File: src/rtl/program_loader.sv
// Program loader: buffers an external byte stream and hands it to the control block's
// programming micro-ops, entering and leaving programming mode on instruction-cycle boundaries.
module program_loader #(
  parameter int unsigned MEM_DEPTH  = 16,
  parameter int unsigned FIFO_DEPTH = 2
) (
  input  logic                         clk,
  input  logic                         reset,
  input  logic                         start,
  input  logic [7:0]                   byte_in,
  input  logic                         byte_valid,
  output logic                         byte_ready,
  input  logic                         cpu_ready,
  input  logic                         read_ui_in,
  input  logic                         done_load,
  output logic                         programming,
  output logic [7:0]                   load_data,
  output logic [$clog2(MEM_DEPTH)-1:0] load_addr,
  output logic                         busy,
  output logic                         done,
  output logic                         underrun
);

  localparam int unsigned AW = $clog2(MEM_DEPTH);
  localparam int unsigned PW = $clog2(FIFO_DEPTH);
  localparam int unsigned CW = PW + 1;
  localparam int unsigned NW = $clog2(MEM_DEPTH + 1);

  typedef enum logic [2:0] {
    IDLE     = 3'd0,
    SYNC_IN  = 3'd1,
    LOAD     = 3'd2,
    SYNC_OUT = 3'd3,
    DONE     = 3'd4
  } state_t;

  state_t        state_q, state_d;
  logic [7:0]    fifo_q [FIFO_DEPTH];
  logic [PW-1:0] wr_ptr_q, wr_ptr_d;
  logic [PW-1:0] rd_ptr_q, rd_ptr_d;
  logic [CW-1:0] occ_q, occ_d;
  logic [NW-1:0] acc_q, acc_d;
  logic [AW-1:0] addr_q, addr_d;
  logic          prog_q, prog_d;
  logic          done_q, done_d;
  logic          underrun_q, underrun_d;

  logic fifo_full, fifo_empty, push, pop;

  assign busy       = (state_q == SYNC_IN) || (state_q == LOAD) || (state_q == SYNC_OUT);
  assign fifo_full  = (occ_q == CW'(FIFO_DEPTH));
  assign fifo_empty = (occ_q == '0);
  assign byte_ready = busy && !fifo_full && (acc_q < NW'(MEM_DEPTH));
  assign push       = byte_valid && byte_ready;
  assign pop        = (state_q == LOAD) && done_load && !fifo_empty;

  // Bus data is the FIFO head only during a read request; an empty FIFO writes zero.
  assign load_data   = (!fifo_empty && read_ui_in) ? fifo_q[rd_ptr_q] : 8'h00;
  assign programming = prog_q;
  assign load_addr   = addr_q;
  assign done        = done_q;
  assign underrun    = underrun_q;

  always_comb begin
    state_d    = state_q;
    wr_ptr_d   = wr_ptr_q;
    rd_ptr_d   = rd_ptr_q;
    occ_d      = occ_q;
    acc_d      = acc_q;
    addr_d     = addr_q;
    prog_d     = prog_q;
    done_d     = done_q;
    underrun_d = underrun_q;

    case (state_q)
      IDLE, DONE: begin
        if (start) begin
          state_d    = SYNC_IN;
          done_d     = 1'b0;
          underrun_d = 1'b0;
          acc_d      = '0;
          addr_d     = '0;
          occ_d      = '0;
          wr_ptr_d   = '0;
          rd_ptr_d   = '0;
        end
      end
      SYNC_IN: begin
        if (cpu_ready) begin
          prog_d  = 1'b1;
          state_d = LOAD;
        end
      end
      LOAD: begin
        if (read_ui_in && fifo_empty) begin
          underrun_d = 1'b1;
        end
        if (done_load) begin
          addr_d = AW'(addr_q + AW'(1));
          if (addr_q == AW'(MEM_DEPTH - 1)) begin
            state_d = SYNC_OUT;
          end
        end
      end
      SYNC_OUT: begin
        if (cpu_ready) begin
          prog_d  = 1'b0;
          done_d  = 1'b1;
          state_d = DONE;
        end
      end
      default: state_d = IDLE;
    endcase

    // Push/pop only happen while busy, so they never collide with the start-time clear.
    if (push) begin
      wr_ptr_d = PW'(wr_ptr_q + PW'(1));
      acc_d    = NW'(acc_q + NW'(1));
    end
    if (pop) begin
      rd_ptr_d = PW'(rd_ptr_q + PW'(1));
    end
    if (push || pop) begin
      occ_d = CW'(occ_q + CW'(push) - CW'(pop));
    end
  end

  always_ff @(posedge clk) begin
    if (reset) begin
      state_q    <= IDLE;
      wr_ptr_q   <= '0;
      rd_ptr_q   <= '0;
      occ_q      <= '0;
      acc_q      <= '0;
      addr_q     <= '0;
      prog_q     <= 1'b0;
      done_q     <= 1'b0;
      underrun_q <= 1'b0;
    end else begin
      state_q    <= state_d;
      wr_ptr_q   <= wr_ptr_d;
      rd_ptr_q   <= rd_ptr_d;
      occ_q      <= occ_d;
      acc_q      <= acc_d;
      addr_q     <= addr_d;
      prog_q     <= prog_d;
      done_q     <= done_d;
      underrun_q <= underrun_d;
    end
  end

  // Storage needs no reset: occupancy gates every read of it.
  always_ff @(posedge clk) begin
    if (push) begin
      fifo_q[wr_ptr_q] <= byte_in;
    end
  end

endmodule

File: config.mk
export PLATFORM = ihp-sg13g2
export DESIGN_NAME = program_loader
export DESIGN_NICKNAME = d
export VERILOG_FILES = /design/src/rtl/program_loader.sv
export SDC_FILE = /design/constraint.sdc
export NUM_CORES = 1
export LEC_CHECK = 0
export BUFFER_PORTS_ARGS = -buffer_cell sg13g2_buf_1
export CORE_MARGIN = 22
export CORE_UTILIZATION = 30
export DETAILED_ROUTE_END_ITERATION = 8
export GPL_TIMING_DRIVEN = 1
export SLEW_MARGIN = 15
export SYNTH_ARGS = -nofsm -noshare
export SYNTH_HDL_FRONTEND = slang
export SYNTH_SLANG_ARGS = --single-unit
File: constraint.sdc
create_clock -name clk -period 1.36 [get_ports clk]
set_clock_uncertainty 0.15 [all_clocks]
set_input_delay 0.136 -clock clk [delete_from_list [all_inputs] [get_ports clk]]
set_output_delay 0.136 -clock clk [all_outputs]
set_load 0.05 [all_outputs]
==> results of run 1 <==
==> through the flow <==
stage	utilization (%)	setup slack, ns
2_1_floorplan	-	0.0524
4_1_cts	39.9	0.0154
3_3_place_gp	36.3	0.136
6_report	40.1	0.0911
3_5_place_dp	36.3	0.136
5_1_grt	40.1	0.00964
==> synth_stat cells (3+ instances only) <==
library cell  number
and2_1             3
and3_1             3
nor2_1            16
nor3_1             9
a21oi_1           22
nand2b_1           9
dfrbpq_1          36
inv_1              5
buf_1              6
o21ai_1            7
nand2_1           17
nor2b_1            3
mux2_1            17
nand4_1            4
==> per-layer routing <==
metal	GRT usage [%]	share of wire (%)	vias to the layer above	wire, um
Metal5	0	0	-	0
Metal4	0	0.28	0	16
Metal3	6.41	49	10	2770
Metal2	8.63	51	611	2850
Metal1	-	-	773	-
==> where the power goes <==
part	internal, mW	total, mW	switching (mW)
clock	0.251	0.498	0.246
combinational	0.156	0.299	0.143
sequential	1.66	1.73	0.0633
==> state kept, by name, summed over array words and instances, names as in the netlist, named ones only <==
register,flops
wr_ptr_q,1
occ_q,2
state_q,3
load_addr,4
acc_q,5
fifo_q,16
underrun,1
programming,1
done,1
rd_ptr_q,1
==> worst max-delay path: stages, from the launching register on <==
cell	delay, ns
dfrbpq_2	0.22
nor2_1	0.16
nand2_2	0.13
nand2_1	0.06
a21oi_1	0.06
dlygate4sd3_1	0.38
==> logic make-up (layout without fill, tap and decap cells) <==
group / Yosys count / count (layout)
and+or+nand+nor: 73 / 73
DFF: 36 / 36
AOI/OAI and AO/OA: 31 / 31
muxes: 17 / 17
buffers and inverters: 13 / 71
xor gates and xnor gates: 4 / 4
other: 1 / 36
==> how the worst max path moves through the flow <==
stage	startpoint	end	slack (ns)	cells past startpoint
after floorplan	state_q[1]	byte_ready	0.05	3
after global routing	state_q[0]	underrun	0.01	5
after detailed placement	occ_q[1]	load_data[2]	0.14	3
after global placement	occ_q[1]	load_data[2]	0.14	3
after CTS	state_q[1]	underrun	0.02	5
final	state_q[1]	underrun	0.09	5
==> what timing repair did <==
action | in CTS | in global routing
setup buffers | 1 | 0
setup endpoints to repair | 8 | 10
hold buffers | 11 | 0
hold endpoints to repair | 19 | 0
gates cloned | 0 | 0
resized for setup | 0 | 12
pin swaps | 1 | 0
==> layout make-up <==
type | instances | area share (%)
Inverter | 6 | 0.855
Clock inverter | 4 | 0.540
Multi-Input combinational cell | 125 | 32.4
Timing Repair Buffer | 52 | 12.7
Sequential cell | 36 | 43.8
Tie cell | 36 | 6.48
Clock buffer | 9 | 3.24
==> flow_summary.yaml, run 1 <==
sta:
  grt_setup_unrepaired: "false"
  finalSetupViolCount: 0
  period_minus_slack_ns: 1.27
  hold_viol: 0
  fin_setup_tns_ns: 0
  max_freq_ghz: 0.788
  fin_crit_sh_pct: 93.3
  max-slew-margin-rel_pct: 90.8
  drv_fanout: 0
  final_max_slew_viol_count: 0
  whs_ns: 0.0341
  worst_pin_slew_ns: 0.231
floorplan:
  io_pins: 32
  die-width_um: 147
  die_h_um: 147
  die_area_mm2: 0.0215
  taps: 0
  fp.coreArea_mm2: 0.0100
  rows: 26
  initial_core_util_pct: 31.4
yosys:
  synthSimpleGateAreaFrac_pct: 20.5
  synth_top_cell_area_share_pct: 55.9
  synth_compound_area_share_pct: 9.03
  synth_cells: 175
  synthXorXnorAreaFrac_pct: 1.84
  synth.area.top_cells: "dfrbpq_1 56%, mux2_1 9.8%, a21oi_1 6.3%, nand2_1 3.9%, nor2_1 3.7%"
  synth_largest_area_cell: "dfrbpq_1"
  synth_ff_type: "dfrbpq_1"
  synth_comb_area_leader: "simple AND/OR/NAND/NOR gates"
  muxShareOfSynthArea_pct: 9.78
  yosys_warnings: 1
  yosysSeqAreaShare_pct: 55.9
  synth.distinct_cells: 28
  syn-mean-instance-area_um2: 18.0
  synth-seq-cells: 36
  synth_area_mm2: 0.00316
worst_setup_path:
  crit_arrival_ns: 1.23
  r2r-end: "underrun"
  cp_data_required_time_ns: 1.32
  r2r-start: "state_q[1]"
  regToRegSetupSlack_ns: 0.09
  cp_max_fo: 8
  cp-end-kind: "flop"
  crit_type: "flop to flop"
  worst-r2r-cell-count: 5
  critPathLaunchType: "flop"
grt:
  grt_pass1_vias: 1499
  grtUsageTotal_pct: 3.70
  gr-total-overflow: 0
  grt_max_degree: 9
  grt_pass1_wl_um: 8700
  antenna_found_initial: 0
place:
  placed_cell_area_mm2: 0.00365
  port_buffers: 31
  dp_cells: 243
  dp_hpwl_um: 4380
  gp_congestion: 0.523
detailed_routing:
  detail_route.wl_per_cell_um: 21.0
  drtPass1Iterations: 4
  drtIter0Drc: 62
  postRouteAntennaNets: 0
  vias: 1394
  drt-total-wl_um: 5630
  route.detailed.drc: 0
  viasPerCell: 5.20
finish:
  stdcell_count: 268
  final_cell_mix: "36 x tiehi, 35 x dfrbpq_1, 30 x buf_1"
  multiInputGateArea_mm2: 0.00130
  nets: 281
  area.growth.synth_to_final_pct: 27.7
  n_antenna_cell: 0
  final_area_mm2: 0.00403
  drive_above_1_share_pct: 10.4
  fillers: 648
  regArea_mm2: 0.00177
  layout_commonest_cell: "tiehi"
hold_path:
  worstHoldStart: "start"
  hold_depth: 3
  worstHoldEndpoint: "state_q[2]"
  hp-class: "input port to flop"
clock_network:
  root_buffer: "buf_4"
  cts_tree: "done"
  worstSkewPairLatency_ns: 0.23
  cts_made_buffers: 9
  htree_levels: 3
  cts.sinks: 36
  clk_pin_slew_ns: 0.04
  ctsLongestPathBuffers: 2
power_and_ir_drop:
  ir_worst_vdd_mv: 5.34
  cellLeakagePower_nw: 390
  power.total_mw: 2.52
  power_density_mw_per_mm2: 626
flow_run:
  maxCapViolations: 0
status:
  status: "completed"
Power figures use the tool's default switching activity.
==> run 2, diff against run 1 <==
--- a/config.mk
+++ b/config.mk
@@ -7,9 +7,10 @@
 export LEC_CHECK = 0
 export BUFFER_PORTS_ARGS = -buffer_cell sg13g2_buf_1
 export CORE_MARGIN = 22
-export CORE_UTILIZATION = 30
+export CORE_UTILIZATION = 45
 export DETAILED_ROUTE_END_ITERATION = 8
 export GPL_TIMING_DRIVEN = 1
+export PLACE_DENSITY = 0.68
 export SLEW_MARGIN = 15
 export SYNTH_ARGS = -nofsm -noshare
 export SYNTH_HDL_FRONTEND = slang
==> run 2 against run 1 <==
- die area down 24%
- critical endpoint is now fifo_q[1][5]
- sequential cell count unchanged
- power down 0.29%
- clock power down 2%
- count of clock-buffer cells in the layout unchanged
- hold slack worse by 0.0063 ns
- critical path type unchanged
- critical path depth down 1
- cell count up 0.75%
==> flow_summary.yaml, run 2 (same netlist as run 1, synthesis figures left out) <==
clock_network:
  cts_tree: "done"
  worstSkewPairLatency_ns: 0.22
  cts_made_buffers: 9
  htree_levels: 3
  cts.sinks: 36
  root_buffer: "buf_4"
  clk_pin_slew_ns: 0.04
  ctsLongestPathBuffers: 2
hold_path:
  hp-class: "input port to flop"
grt:
  gr-total-overflow: 0
  metal2_usage_pct: 12.8
  grt_use_metal3_pct: 7.55
  grt_max_degree: 9
  grt_use_metal4_pct: 0
  grtUsageTotal_pct: 4.92
  grt_pass1_vias: 1462
  antenna_found_initial: 0
  grt-busiest-layer: "Metal2"
  grt_pass1_wl_um: 8440
detailed_routing:
  route.detailed.drc: 0
  drtPass1Iterations: 4
  detail_route.wl_per_cell_um: 19.7
  vias: 1377
  viasPerCell: 5.10
  drt-total-wl_um: 5320
  postRouteAntennaNets: 0
  drtIter0Drc: 40
sta:
  final.setup.worst_slack_ns: 0.0757
  max_freq_ghz: 0.779
  final_max_slew_viol_count: 0
  fin_setup_tns_ns: 0
  finalSetupViolCount: 0
  max-slew-margin-rel_pct: 91.2
  fin_crit_sh_pct: 94.4
  whs_ns: 0.0278
  worst_pin_slew_ns: 0.221
  grt_setup_unrepaired: "false"
  drv_fanout: 0
  hold_viol: 0
  period_minus_slack_ns: 1.28
floorplan:
  initial_core_util_pct: 47.6
  taps: 0
  die_area_mm2: 0.0163
  rows: 21
  fp.coreArea_mm2: 0.00663
  io_pins: 32
  die-width_um: 128
  die_h_um: 128
power_and_ir_drop:
  cellLeakagePower_nw: 182
  ir_worst_vdd_mv: 8.16
  power_density_mw_per_mm2: 623
status:
  status: "completed"
worst_setup_path:
  cp_data_required_time_ns: 1.32
  cp_max_fo: 8
  critPathLaunchType: "flop"
  crit_type: "flop to flop"
  crit_arrival_ns: 1.24
  cp-end-kind: "flop"
finish:
  layout_commonest_cell: "tiehi"
  final_cell_mix: "36 x tiehi, 35 x dfrbpq_1, 35 x buf_1"
  n_antenna_cell: 0
  multiInputGateArea_mm2: 0.00130
  largest_reg_flops: 16
  regArea_mm2: 0.00177
  area.growth.synth_to_final_pct: 27.9
  fillers: 353
  nets: 283
  regMostFlops: "fifo_q"
  drive_above_1_share_pct: 8.52
flow_run:
  maxCapViolations: 0
place:
  dp_slack_ns: 0.0909
  port_buffers: 31
  dp_hpwl_um: 4080
  gp_congestion: 0.471
[run 2: changes by cell type in the layout (fill, tap and decap cells not counted)]
cell,change
buf_2,-4
nor2b_1,+1
buf_4,+1
buf_1,+5
nor2b_2,-1
nand2_1,+1
nand2_2,-1
[run 2: area by class of cell]
| cell class | instances | area share (%) |
|---|---|---|
| Clock inverter | 4 | 0.539 |
| Clock buffer | 9 | 3.24 |
| Timing Repair Buffer | 54 | 13.0 |
| Sequential cell | 36 | 43.7 |
| Multi-Input combinational cell | 125 | 32.1 |
| Inverter | 6 | 0.854 |
| Tie cell | 36 | 6.47 |
[run 2: through the flow]
step	std cells	instance area, um^2	power [mW]	utilization [%]
floorplan	210	3410	1.94	-
global placement	244	3650	2.01	55.1
detailed placement	244	3650	2.02	55.1
CTS	270	4010	2.53	60.5
global route	270	4040	2.61	60.9
finish	270	4040	2.52	60.9
[run 2: report_power, final]
group	total (mW)	internal, mW	switching [mW]
combinational	0.300	0.159	0.142
clock	0.489	0.251	0.238
sequential	1.73	1.66	0.0631
total	2.52	2.07	0.443
[run 2: path summary, 6_finish.rpt]
path | slack, ns | depth (start not counted) | endpoint | start
setup / recovery | 0.08 | 4 | fifo_q[1][5] | occ_q[0]
hold / removal | 0.03 | 3 | state_q[2] | start
setup reg to reg | 0.08 | 4 | fifo_q[1][5] | occ_q[0]
hold reg to reg | 0.15 | 1 | acc_q[3] | acc_q[3]
[run 2: critical path, stage by stage, from the launching register on]
cell and delay (ns):
dfrbpq_1 0.24, nand2b_2 0.13, and4_1 0.27, nand2_2 0.21, mux2_1 0.17
[run 2: metal layers]
metal | wire (um) | part of all wire [%]
Metal3 | 2280 | 43
Metal4 | 83 | 1.6
Metal2 | 2960 | 56
Metal5 | 0 | 0
[run 2: repair_timing]
item,in CTS,in global routing
gates cloned,0,0
pin swaps,1,0
setup endpoints to repair,9,8
hold buffers,11,0
endpoints found under the hold margin,22,0
setup buffers,2,0
gates resized for setup,2,7
==> run 3, diff against run 2 <==
--- a/config.mk
+++ b/config.mk
@@ -7,10 +7,11 @@
 export LEC_CHECK = 0
 export BUFFER_PORTS_ARGS = -buffer_cell sg13g2_buf_1
 export CORE_MARGIN = 22
-export CORE_UTILIZATION = 45
+export CORE_UTILIZATION = 50
 export DETAILED_ROUTE_END_ITERATION = 8
 export GPL_TIMING_DRIVEN = 1
-export PLACE_DENSITY = 0.68
+export PLACE_DENSITY = 0.74
+export RECOVER_POWER = 100
 export SLEW_MARGIN = 15
 export SYNTH_ARGS = -nofsm -noshare
 export SYNTH_HDL_FRONTEND = slang
==> run 3 against run 2 <==
- worst setup slack improved by 0.0025 ns
- sequential share of layout area up 0.24 points
- wire length about the same
- critical path type is now flop to output port
==> flow_summary.yaml, run 3 (same netlist as run 1, synthesis figures left out) <==
clock_network:
  ctsLongestPathBuffers: 2
  cts.sinks: 36
  root_buffer: "buf_4"
  clk_pin_slew_ns: 0.04
  cts_made_buffers: 9
  worstSkewPairLatency_ns: 0.22
  cts_tree: "done"
  htree_levels: 3
sta:
  max-slew-margin-rel_pct: 90.9
  grt_setup_unrepaired: "false"
  worst_pin_slew_ns: 0.227
  drv_fanout: 0
  final_max_slew_viol_count: 0
  fin_setup_tns_ns: 0
  hold_viol: 0
  period_minus_slack_ns: 1.28
  fin_crit_sh_pct: 94.2
  max_freq_ghz: 0.780
  finalSetupViolCount: 0
worst_setup_path:
  worst-r2r-cell-count: 5
  crit_type: "flop to output port"
  cp_data_required_time_ns: 1.07
  cp_max_fo: 8
  r2r-end: "fifo_q[1][2]"
  crit_arrival_ns: 1.00
  regToRegSetupSlack_ns: 0.11
  cp-end-kind: "output port"
  r2r-start: "state_q[0]"
  critPathLaunchType: "flop"
finish:
  n_antenna_cell: 0
  layout_commonest_cell: "tiehi"
  area.growth.synth_to_final_pct: 27.3
  fillers: 289
  regMostFlops: "fifo_q"
  multiInputGateArea_mm2: 0.00129
  largest_reg_flops: 16
  nets: 281
  final_cell_mix: "36 x tiehi, 35 x dfrbpq_1, 30 x buf_1"
  regArea_mm2: 0.00177
  drive_above_1_share_pct: 9.33
hold_path:
  worstHoldStart: "start"
  hp-class: "input port to flop"
  worstHoldEndpoint: "state_q[2]"
  hold_depth: 3
detailed_routing:
  postRouteAntennaNets: 0
  dr_wl_metal3_um: 2370
  viasPerCell: 5.16
  vias: 1384
  drtIter0Drc: 44
  route.detailed.drc: 0
  drt-total-wl_um: 5320
  drtPass1Iterations: 4
  dr_wl_metal4_um: 67
  metal2_length_um: 2870
  detail_route.wl_per_cell_um: 19.8
floorplan:
  rows: 20
  initial_core_util_pct: 52.7
  die_area_mm2: 0.0152
  io_pins: 32
  die_h_um: 123
  die-width_um: 123
  fp.coreArea_mm2: 0.00599
  taps: 0
power_and_ir_drop:
  swShare_pct: 17.7
  p_switching_uw: 444
  seq_power_share_pct: 68.8
  power.total_mw: 2.51
  intPower_mw: 2.07
  cellLeakagePower_nw: 146
  power_frac_comb_pct: 11.8
  power_density_mw_per_mm2: 626
  p_clk_share_pct: 19.4
  ir_worst_vdd_mv: 3.13
flow_run:
  maxCapViolations: 0
status:
  status: "completed"
grt:
  grt_max_degree: 9
  antenna_found_initial: 0
  grt_pass1_wl_um: 8520
  grt_pass1_vias: 1463
  grtUsageTotal_pct: 5.09
  gr-total-overflow: 0
place:
  gp_congestion: 0.534
  port_buffers: 31
  dp_hpwl_um: 4070
run 3: changes by cell type in the layout (fill, tap and decap cells not counted), sizes merged:
cell,change
buf,-2
run 3: final cells by class:
type / count / share of cell area, %
inverter: 6 / 0.859
sequential: 36 / 44.0
multi-input combinational: 125 / 32.2
tie: 36 / 6.51
clock inverter: 4 / 0.542
timing repair buffer: 52 / 12.7
clock buffer: 9 / 3.25
run 3: routing by layer:
layer   GRT usage (%)  vias up  part of all wire [%]
Metal5              0        -                 0.094
Metal4              0        2                   1.3
Metal3           8.11       14                    45
Metal2           12.9      594                    54
Metal1              -      774                     -
run 3: timing repair:
| action | CTS | global route |
|---|---|---|
| setup buffers | 0 | 2 |
| gates resized for setup | 5 | 8 |
| endpoints found under the hold margin | 22 | 0 |
| pin swaps | 0 | 1 |
| hold buffers | 11 | 0 |
| endpoints found under the setup margin | 8 | 9 |
run 3: worst max-delay path: stages (launching register included):
cell and delay (ns):
dfrbpq_1 0.18, buf_1 0.11, o21ai_1 0.09, buf_2 0.13
a21oi_1 0.11, buf_4 0.16
run 3: power groups by stage:
stage	Sequential (mW)	Combinational (mW)	Clock (mW)
after global routing	1.74	0.327	0.551
final	1.73	0.297	0.488
after global placement	1.74	0.264	0
after floorplan	1.73	0.213	0
after CTS	1.73	0.294	0.501
after detailed placement	1.74	0.271	0
run 3: how the worst max path moves through the flow:
| stage | from | to | slack [ns] | cells after the start |
|---|---|---|---|---|
| 3_5_place_dp | state_q[1] | fifo_q[1][1] | 0.08 | 4 |
| 2_1_floorplan | state_q[1] | byte_ready | 0.05 | 3 |
| 4_1_cts | occ_q[0] | load_data[5] | 0.02 | 5 |
| 5_1_grt | occ_q[0] | load_data[7] | 0.002 | 5 |
| 3_3_place_gp | state_q[1] | fifo_q[1][1] | 0.11 | 4 |
| 6_report | occ_q[0] | load_data[3] | 0.08 | 5 |
run 3: metrics by stage:
step / worst slack, ns / std cells / hold WS [ns] / area, um^2 / util [%]
finish: 0.0782 / 268 / 0.0528 / 4020 / 67.1
global route: 0.00151 / 268 / 0.0269 / 4020 / 67.1
CTS: 0.0213 / 266 / 0.0329 / 3980 / 66.5
detailed placement: 0.0787 / 242 / 0.132 / 3640 / 60.8
global placement: 0.105 / 242 / 0.130 / 3640 / 60.8
floorplan: 0.0524 / 210 / 0.0978 / 3410 / -
